## config.mk

```make
export PLATFORM = asap7
export DESIGN_NAME = chatter_counter
export DESIGN_NICKNAME = d
export VERILOG_FILES = /design/src/rtl/chatter_counter.sv
export SDC_FILE = /design/constraint.sdc
export NUM_CORES = 1
export LEC_CHECK = 0
export ABC_CLOCK_PERIOD_IN_PS = 785
export BUFFER_PORTS_ARGS = -buffer_cell BUFx4_ASAP7_75t_R
export CORE_ASPECT_RATIO = 0.8
export CORE_MARGIN = 1
export CORE_UTILIZATION = 60
export CORNER = TC
export CTS_BUF_LIST = BUFx4_ASAP7_75t_R BUFx8_ASAP7_75t_R BUFx16f_ASAP7_75t_R
export DETAILED_ROUTE_END_ITERATION = 8
export GPL_TIMING_DRIVEN = 0
export HOLD_SLACK_MARGIN = 15.0
export PLACE_DENSITY = 0.8
export SYNTH_ARGS = -nofsm -noshare
export SYNTH_HDL_FRONTEND = slang
export SYNTH_SLANG_ARGS = --single-unit
```

## constraint.sdc

```tcl
# times in ps, capacitances in fF
create_clock -name chatterclock -period 785 [get_ports chatterclock]
set_input_delay 235.5 -clock chatterclock [delete_from_list [all_inputs] [get_ports chatterclock]]
set_output_delay 235.5 -clock chatterclock [all_outputs]
set_load 1 [all_outputs]
```

## src/rtl/chatter_counter.sv

```systemverilog
// chatter_counter: debounces one mechanical push-button.
//
// A raw, asynchronous, bouncing button input is synchronised through two flops
// and then qualified by a stability counter. A new level is accepted only after
// it has been seen on every one of DEBOUNCE_CYCLES consecutive edges. Press and
// release are qualified the same way. A toggle flop flips on each qualified
// press, giving a press-to-toggle enable.
//
// Parameters:
//   DEBOUNCE_CYCLES  consecutive stable cycles needed to accept a level (>= 1)
//   CNT_WIDTH        stability counter width, 2**CNT_WIDTH > DEBOUNCE_CYCLES-1
//
// Ports:
//   chatterclock  in   system clock, rising edge
//   reset         in   asynchronous active-high reset, clears all state to 0
//   switchin      in   raw button input, 1 = pressed
//   ispressed     out  debounced level, registered
//   enabled       out  toggle state, flips on each debounced press, registered
//
// Build option:
//   CHATTER_ACTIVE_LOW_EN  when defined, switchin is inverted before the
//                          synchroniser (pull-up buttons, 0 at the pin = pressed).
//                          Reset values stay 0 ("not pressed").

module chatter_counter #(
    parameter int unsigned DEBOUNCE_CYCLES = 250000,
    parameter int unsigned CNT_WIDTH       = 18
) (
    input  logic chatterclock,
    input  logic reset,
    input  logic switchin,
    output logic ispressed,
    output logic enabled
);

    localparam logic [CNT_WIDTH-1:0] CntMax = CNT_WIDTH'(DEBOUNCE_CYCLES - 1);

    logic                 sw_in;
    logic                 sync1_q;
    logic                 sync2_q;
    logic [CNT_WIDTH-1:0] cnt_q;
    logic [CNT_WIDTH-1:0] cnt_d;
    logic                 pressed_d;
    logic                 enabled_d;

`ifdef CHATTER_ACTIVE_LOW_EN
    assign sw_in = ~switchin;
`else
    assign sw_in = switchin;
`endif

    // Stability qualification. Any cycle where the synchronised input agrees
    // with the accepted level restarts the count; there is no partial credit.
    always_comb begin
        cnt_d     = '0;
        pressed_d = ispressed;
        enabled_d = enabled;
        if (sync2_q != ispressed) begin
            if (cnt_q == CntMax) begin
                pressed_d = sync2_q;
                // Only a 0->1 acceptance toggles; releases leave enabled alone.
                if (sync2_q) begin
                    enabled_d = ~enabled;
                end
            end else begin
                cnt_d = cnt_q + CNT_WIDTH'(1);
            end
        end
    end

    always_ff @(posedge chatterclock or posedge reset) begin
        if (reset) begin
            sync1_q   <= 1'b0;
            sync2_q   <= 1'b0;
            cnt_q     <= '0;
            ispressed <= 1'b0;
            enabled   <= 1'b0;
        end else begin
            sync1_q   <= sw_in;
            sync2_q   <= sync1_q;
            cnt_q     <= cnt_d;
            ispressed <= pressed_d;
            enabled   <= enabled_d;
        end
    end

endmodule

```

==> metrics.md, run 1 <==
| Metric | Value |
|---|---|
| Drt drc | 0 |
| Initial Util | 0.615 |
| Core Rows | 17 |
| Clock transition at the registers of the reported paths | 23 ps |
| Clock Sinks | 22 |
| Hold Path Sink | sync2_q |
| M3 wire length | 122 um |
| Top cells by area, synth | DFFASRHQNx1 51%, AND3x1 6.9%, OR3x1 5.8% |
| Post-layout min period | 403 ps |
| Routed vias | 1066 |
| Post-synth top area share | 0.506 |
| Fillers | 134 |
| Die area | 52.5 sq um |
| Worst-Margin Slew | 177 ps |
| Routed wire length | 249 um |
| Layout net count | 138 |
| 1st-iter DRT viols | 42 |
| Data required, critical path | 550 ps |
| Port bufs | 4 |
| H-tree level count | 1 |
| Top cells by count, synth | 22 x DFFASRHQNx1, 13 x AND3x1, 11 x OR3x1 |
| Num ports | 5 |
| Vias in the first global route | 961 |
| Root buf cell | BUFx4 |
| TritonCTS clock tree | done |
| Mapped Avg Cell Area | 0.157 sq um |
| Tcrit/Tclk final | 0.514 |
| Crit Path Max Fanout | 3 |
| Outcome | finished clean |
| Leakage power | 12.8 nW |
| Final hold viol count | 0 |
| Crit Path Class | reg -> out |
| Seq/Total Area, Yosys | 0.506 |
| Grt ovf | 0 |
| Unrepaired setup endpoints after global routing | no |
| Min-Delay Startpoint | sync1_q |
| Drt via density | 6.38 |
| Core area | 26.8 sq um |
| M4 Wirelength | 27 um |
| RR Startpoint | cnt_q[0] |
| Yosys cell types | 26 |
| Antenna viol nets, final | 0 |
| Max Slew Vio Count | 0 |
| Skew-Pair Late Insertion Delay | 52 ps |
| Startpoint types | flip-flop |
| Final setup vio count | 0 |
| Routability Congestion | 0.484 |
| Antenna diodes | 0 |
| Fmax | 2480 MHz |
| M2 Wirelength | 94 um |
| Area grow syn2layout | 15.9% |
| Total track usage | 0.0653 |
| Die width | 7.86 um |
| Yosys Warn Count | 1 |
| CTS Buffer Depth | 2 |
| Ys async rst share | 1.00 |
| Most common cell in the netlist | DFFASRHQNx1 |
| Die height | 6.69 um |
| Worst R2R Setup Slack | 504 ps |
| First-pass GRT wire length | 423 um |
| Total Neg Setup Slack | 0 ps |
| Power density of the placed cells | 2100 nW/um^2 |
| Cells after Synth | 105 |
| Post-cts resize count | 0 |
| Leading area contributor after synthesis | DFFASRHQNx1 |
| Top FF cell, synth | DFFASRHQNx1 |
| # Max-Cap Violations | 0 |
| Num CTS Buffers | 3 |
| Arrival time worst endpoint | 168 ps |
| Post-CTS Hold Buffers | 0 |
| Pin count of the biggest net entering global routing | 23 |
| Total power | 0.0400 mW |
| Worst Skew | 3.17 ps |
| Router iterations before antenna repair | 2 |
| FF-to-FF End | cnt_q[15] |
| Register bit total from synthesis | 22 |
| Worst r2r path cells | 5 |
| Dpl hpwl | 188 um |
| Worst min path class | reg -> reg |
| Hold path cells | 1 |
| Routed wire per std cell | 1.49 um |
| Postcts setup bufs | 0 |
| Slew headroom | 0.447 |
| Synthesized area | 16.5 sq um |
| Share of cells above drive strength 1 | 0.233 |
| VDD IR-drop max | 0.00124 V |
| Worst setup EP type | output port |
-- worst max-delay path by stage --
stage | startpoint | depth (start not counted) | to
after floorplan | ispressed | 1 | ispressed
after global placement | ispressed | 2 | ispressed
after detailed placement | ispressed | 2 | ispressed
after CTS | ispressed | 2 | ispressed
after global routing | ispressed | 2 | ispressed
final | ispressed | 2 | ispressed
-- final cells by class --
class                   instances  area (sq um)  area share
clock buffers                   3         0.306      0.0160
well taps                      34         0.991      0.0519
multi-input cells              70          7.42       0.389
inverters                       8         0.350      0.0183
tie cells                      22         0.962      0.0504
flip-flops and latches         22          8.34       0.437
plain buffers                   4         0.321      0.0168
repair buffers                  4         0.408      0.0214
-- per-layer routing --
metal,GRT usage,part of all wire
M2,0.155,0.38
M3,0.128,0.49
M4,0.0179,0.11
M5,0.0190,0.016
M6,0,0
M7,0,0
-- cells in the final DEF, fill, tap and decap left out, types with 3 or more instances in the layout --
master	Yosys	routed
DFFASRHQNx1	22	22
NAND2x1	7	7
AND3x1	13	13
INVx1	8	8
BUFx4	0	7
OAI21x1	7	7
OR2x2	3	3
OR3x1	11	11
OR4x1	4	4
AND2x2	5	5
XOR2x2	4	4
TIEHIx1	1	22
-- where the power goes --
group | switching [mW] | leakage [nW] | internal (mW)
Clock | 0.00921 | 0.358 | 0.00699
Combinational | 0.00224 | 9.19 | 0.00122
Sequential | 0.000667 | 3.21 | 0.0197
-- per-stage QoR --
step | std cells | util | instance area, sq um | setup slack (ps) | hold WS, ps
floorplan | 126 | - | 17.4 | 470 | 46.6
global placement | 164 | 0.702 | 18.8 | 443 | 47.0
detailed placement | 164 | 0.702 | 18.8 | 442 | 50.5
CTS | 167 | 0.714 | 19.1 | 382 | 47.9
global route | 167 | 0.714 | 19.1 | 375 | 50.0
finish | 167 | 0.714 | 19.1 | 382 | 47.1
-- worst max-delay path, cell delays in order, from the launching register on --
cell	delay [ps]
DFFASRHQNx1	71
INVx1	18
BUFx4	27
-- state kept, by name (all words and copies together) (netlist names) --
| register | cells |
|---|---|
| cnt_q | 18 |
| enabled | 1 |
| ispressed | 1 |
| sync1_q | 1 |
| sync2_q | 1 |
-- kinds of logic after synthesis --
group | Yosys count | synth area share
AO/OA/AOI/OAI | 11 | 0.0867
XOR/XNOR | 6 | 0.0584
buffers and inverters | 12 | 0.0407
flip-flops | 22 | 0.506
other | 1 | 0.00265
AND/OR/NAND/NOR | 53 | 0.305
Note: power is estimated with default switching activity, not from simulation.
==> run 2: changes to the inputs <==
--- a/config.mk
+++ b/config.mk
@@ -5,7 +5,8 @@
 export SDC_FILE = /design/constraint.sdc
 export NUM_CORES = 1
 export LEC_CHECK = 0
-export ABC_CLOCK_PERIOD_IN_PS = 785
+export ABC_AREA = 1
+export ABC_CLOCK_PERIOD_IN_PS = 405
 export BUFFER_PORTS_ARGS = -buffer_cell BUFx4_ASAP7_75t_R
 export CORE_ASPECT_RATIO = 0.8
 export CORE_MARGIN = 1
==> constraint.sdc (replaced) <==
# times in ps, capacitances in fF
create_clock -name chatterclock -period 405 [get_ports chatterclock]
set_input_delay 121.5 -clock chatterclock [delete_from_list [all_inputs] [get_ports chatterclock]]
set_output_delay 121.5 -clock chatterclock [all_outputs]
set_load 1 [all_outputs]
==> run 2 against run 1 <==
Effect of this change: cell area rose by 13%; clock power grew 110%; via count increased by 3.5%; global-route usage down 0.31 points; die area up 10%; setup slack got worse by 270 ps; highest routed layer unchanged; final cell count grew 17%; count of clock-buffer cells in the layout unchanged; sequential share of layout area down 5.0 points; non-clock buffer count decreased by 3; wire length increased by 4.4%.
==> metrics.md, run 2 <==
| Metric | Value |
|---|---|
| Outcome | finished clean (unchanged) |
| Total Neg Setup Slack | 0 ps (unchanged) |
| Worst setup EP type | output port (unchanged) |
| Leakage power | 13.7 nW (was 12.8 nW) |
| Antenna viol nets, final | 0 (unchanged) |
| Most frequent cells in the layout | 23 x NOR2x1, 22 x DFFASRHQNx1, 22 x TIEHIx1 (was 22 x DFFASRHQNx1, 22 x TIEHIx1, 13 x AND3x1) |
| Port bufs | 4 (unchanged) |
| Post-synthesis adder-cell area fraction | 0 (unchanged) |
| Crit Path Max Fanout | 3 (unchanged) |
| Core area | 30.2 sq um (was 26.8 sq um) |
| Startpoint types | flip-flop (unchanged) |
| Root buf cell | BUFx4 (unchanged) |
| Pin count of the biggest net entering global routing | 23 (unchanged) |
| Post-CTS Hold Buffers | 0 (unchanged) |
| TritonCTS clock tree | done (unchanged) |
| Post-layout min period | 296 ps |
| Routability Congestion | 0.481 (was 0.484) |
| Top cells by count, synth | 23 x NOR2x1, 22 x DFFASRHQNx1, 19 x INVx1 (was 22 x DFFASRHQNx1, 13 x AND3x1, 11 x OR3x1) |
| Max Slew Vio Count | 0 (unchanged) |
| Die height | 7.01 um (was 6.69 um) |
| Fillers | 152 (was 134) |
| Worst min path class | reg -> reg (unchanged) |
| 1st-iter DRT viols | 6 (was 42) |
| Post-cts resize count | 0 (unchanged) |
| XOR/XNOR Fraction of Synth Area | 0.0427 (was 0.0584) |
| Arrival time worst endpoint | 174 ps (was 168 ps) |
| Die area | 57.8 sq um (was 52.5 sq um) |
| Seq/Total Area, Yosys | 0.444 (was 0.506) |
| H-tree level count | 1 (unchanged) |
| Compound-gate portion of the synthesized area | 0.106 (was 0.0867) |
| Fmax | 3380 MHz |
| Share of cells above drive strength 1 | 0.189 (was 0.233) |
| Layout net count | 163 (was 138) |
| Final setup vio count | 0 (unchanged) |
| Post-synth top area share | 0.444 (was 0.506) |
| Hold slack final | 47.2 ps (was 47.1 ps) |
| Core Rows | 18 (was 17) |
| CTS Buffer Depth | 2 (unchanged) |
| Die width | 8.26 um (was 7.86 um) |
| Skew-Pair Late Insertion Delay | 53 ps (was 52 ps) |
| Routed vias | 1103 (was 1066) |
| Slew headroom | 0.425 (was 0.447) |
| Final Util | 0.714 (about the same) |
| Antenna diodes | 0 (unchanged) |
| Grt ovf | 0 (unchanged) |
| Cells after Synth | 130 (was 105) |
| Power density of the placed cells | 3750 nW/um^2 (was 2100 nW/um^2) |
| Synthesized area | 18.8 sq um (was 16.5 sq um) |
| Worst-Margin Slew | 184 ps (was 177 ps) |
| Ys async rst share | 1.00 (unchanged) |
| Router iterations before antenna repair | 3 (was 2) |
| Most common cell after layout, fill and taps aside | NOR2x1 |
| Initial Util | 0.623 (was 0.615) |
| Dpl hpwl | 202 um (was 188 um) |
| Register bit total from synthesis | 22 (unchanged) |
| Routed wire length | 260 um (was 249 um) |
| Final hold viol count | 0 (unchanged) |
| Unrepaired setup endpoints after global routing | no (unchanged) |
| Tcrit/Tclk final | 0.730 |
| Most common cell in the netlist | NOR2x1 (was DFFASRHQNx1) |
| Vias in the first global route | 1058 (was 961) |
| Main combinational cell family by area after synthesis | simple AND/OR/NAND/NOR gates (unchanged) |
| # Max-Cap Violations | 0 (unchanged) |
| Mapped Avg Cell Area | 0.145 sq um (was 0.157 sq um) |
| Leading area contributor after synthesis | DFFASRHQNx1 (unchanged) |
| Post-synthesis simple-gate area fraction | 0.346 (was 0.305) |
| Total track usage | 0.0622 (was 0.0653) |
| Total power | 0.0809 mW (was 0.0400 mW) |
| Number of flip-flops in the largest register | 18 (unchanged) |
| Yosys cell types | 23 (was 26) |
| Crit Path Class | reg -> out (unchanged) |
| Clock transition at the registers of the reported paths | 25 ps (was 23 ps) |
| Top FF cell, synth | DFFASRHQNx1 (unchanged) |
| Top reg by flops | cnt_q (unchanged) |
| Routed wire per std cell | 1.33 um (was 1.49 um) |
| VDD IR-drop max | 0.00120 V (was 0.00124 V) |
| Data required, critical path | 284 ps (was 550 ps) |
| Num CTS Buffers | 3 (unchanged) |
| First-pass GRT wire length | 456 um (was 423 um) |
| Drt drc | 0 (unchanged) |
| Top cells by area, synth | DFFASRHQNx1 44%, NOR2x1 11%, NAND3x1 6.0% (was DFFASRHQNx1 51%, AND3x1 6.9%, OR3x1 5.8%) |
| Drt via density | 5.66 (was 6.38) |
| Num ports | 5 (unchanged) |
| Postcts setup bufs | 0 (unchanged) |
| Clock Sinks | 22 (unchanged) |
| Yosys Warn Count | 1 (unchanged) |
| Worst Skew | 3.20 ps (was 3.17 ps) |
| Area grow syn2layout | 14.7% (was 15.9%) |
## run 2: metrics by stage
step	std cells	cell area [sq um]	worst slack [ps]
3_5_place_dp	191	21.2	149
3_3_place_gp	191	21.2	152
6_report	195	21.5	109
2_1_floorplan	151	19.7	165
5_1_grt	195	21.5	104
4_1_cts	195	21.5	109
## run 2: kinds of logic (layout without fill, tap and decap cells)
logic type,after synthesis,count (layout)
and+or+nand+nor,62,62
AOI/OAI and AO/OA,18,18
buffers and inverters,22,30
other,1,22
xor gates and xnor gates,5,5
DFF,22,22
## run 2: routing by layer
metal | track usage | wire [um] | up-vias
M7 | 0 | 0 | -
M5 | 0.0114 | 3 | 0
M6 | 0 | 0 | 0
M2 | 0.144 | 100 | 609
M3 | 0.125 | 135 | 48
M4 | 0.0245 | 21 | 7
M1 | - | - | 439
## run 2: worst paths after layout
check                          start   endpoint  slack, ps  cells after the start
hold / removal               sync1_q    sync2_q         47                      1
min in group asynchronous      reset   cnt_q[9]        116                      2
setup reg to reg            cnt_q[5]  cnt_q[15]        149                      6
max in group asynchronous      reset  cnt_q[16]        255                      2
setup / recovery           ispressed  ispressed        109                      2
hold reg to reg              sync1_q    sync2_q         47                      1
## run 2: area by class of cell
cell class,instances,area (sq um),area share
Clock buffer,3,0.306,0.0142
Tap cell,36,1.05,0.0487
Tie cell,22,0.962,0.0447
Buffer,1,0.146,0.00677
Clock inverter,1,0.0729,0.00338
Multi-Input combinational cell,85,9.29,0.431
Inverter,21,0.977,0.0453
Sequential cell,22,8.34,0.387
Timing Repair Buffer,4,0.408,0.0189
## run 2: where the power goes
part           switching [mW]  internal (mW)
clock network          0.0199         0.0145
registers             0.00116         0.0380
logic                 0.00520        0.00214
## run 2: critical path: stages, from the launching register on
cell,delay (ps)
DFFASRHQNx1,65
INVx1,24
BUFx4,31
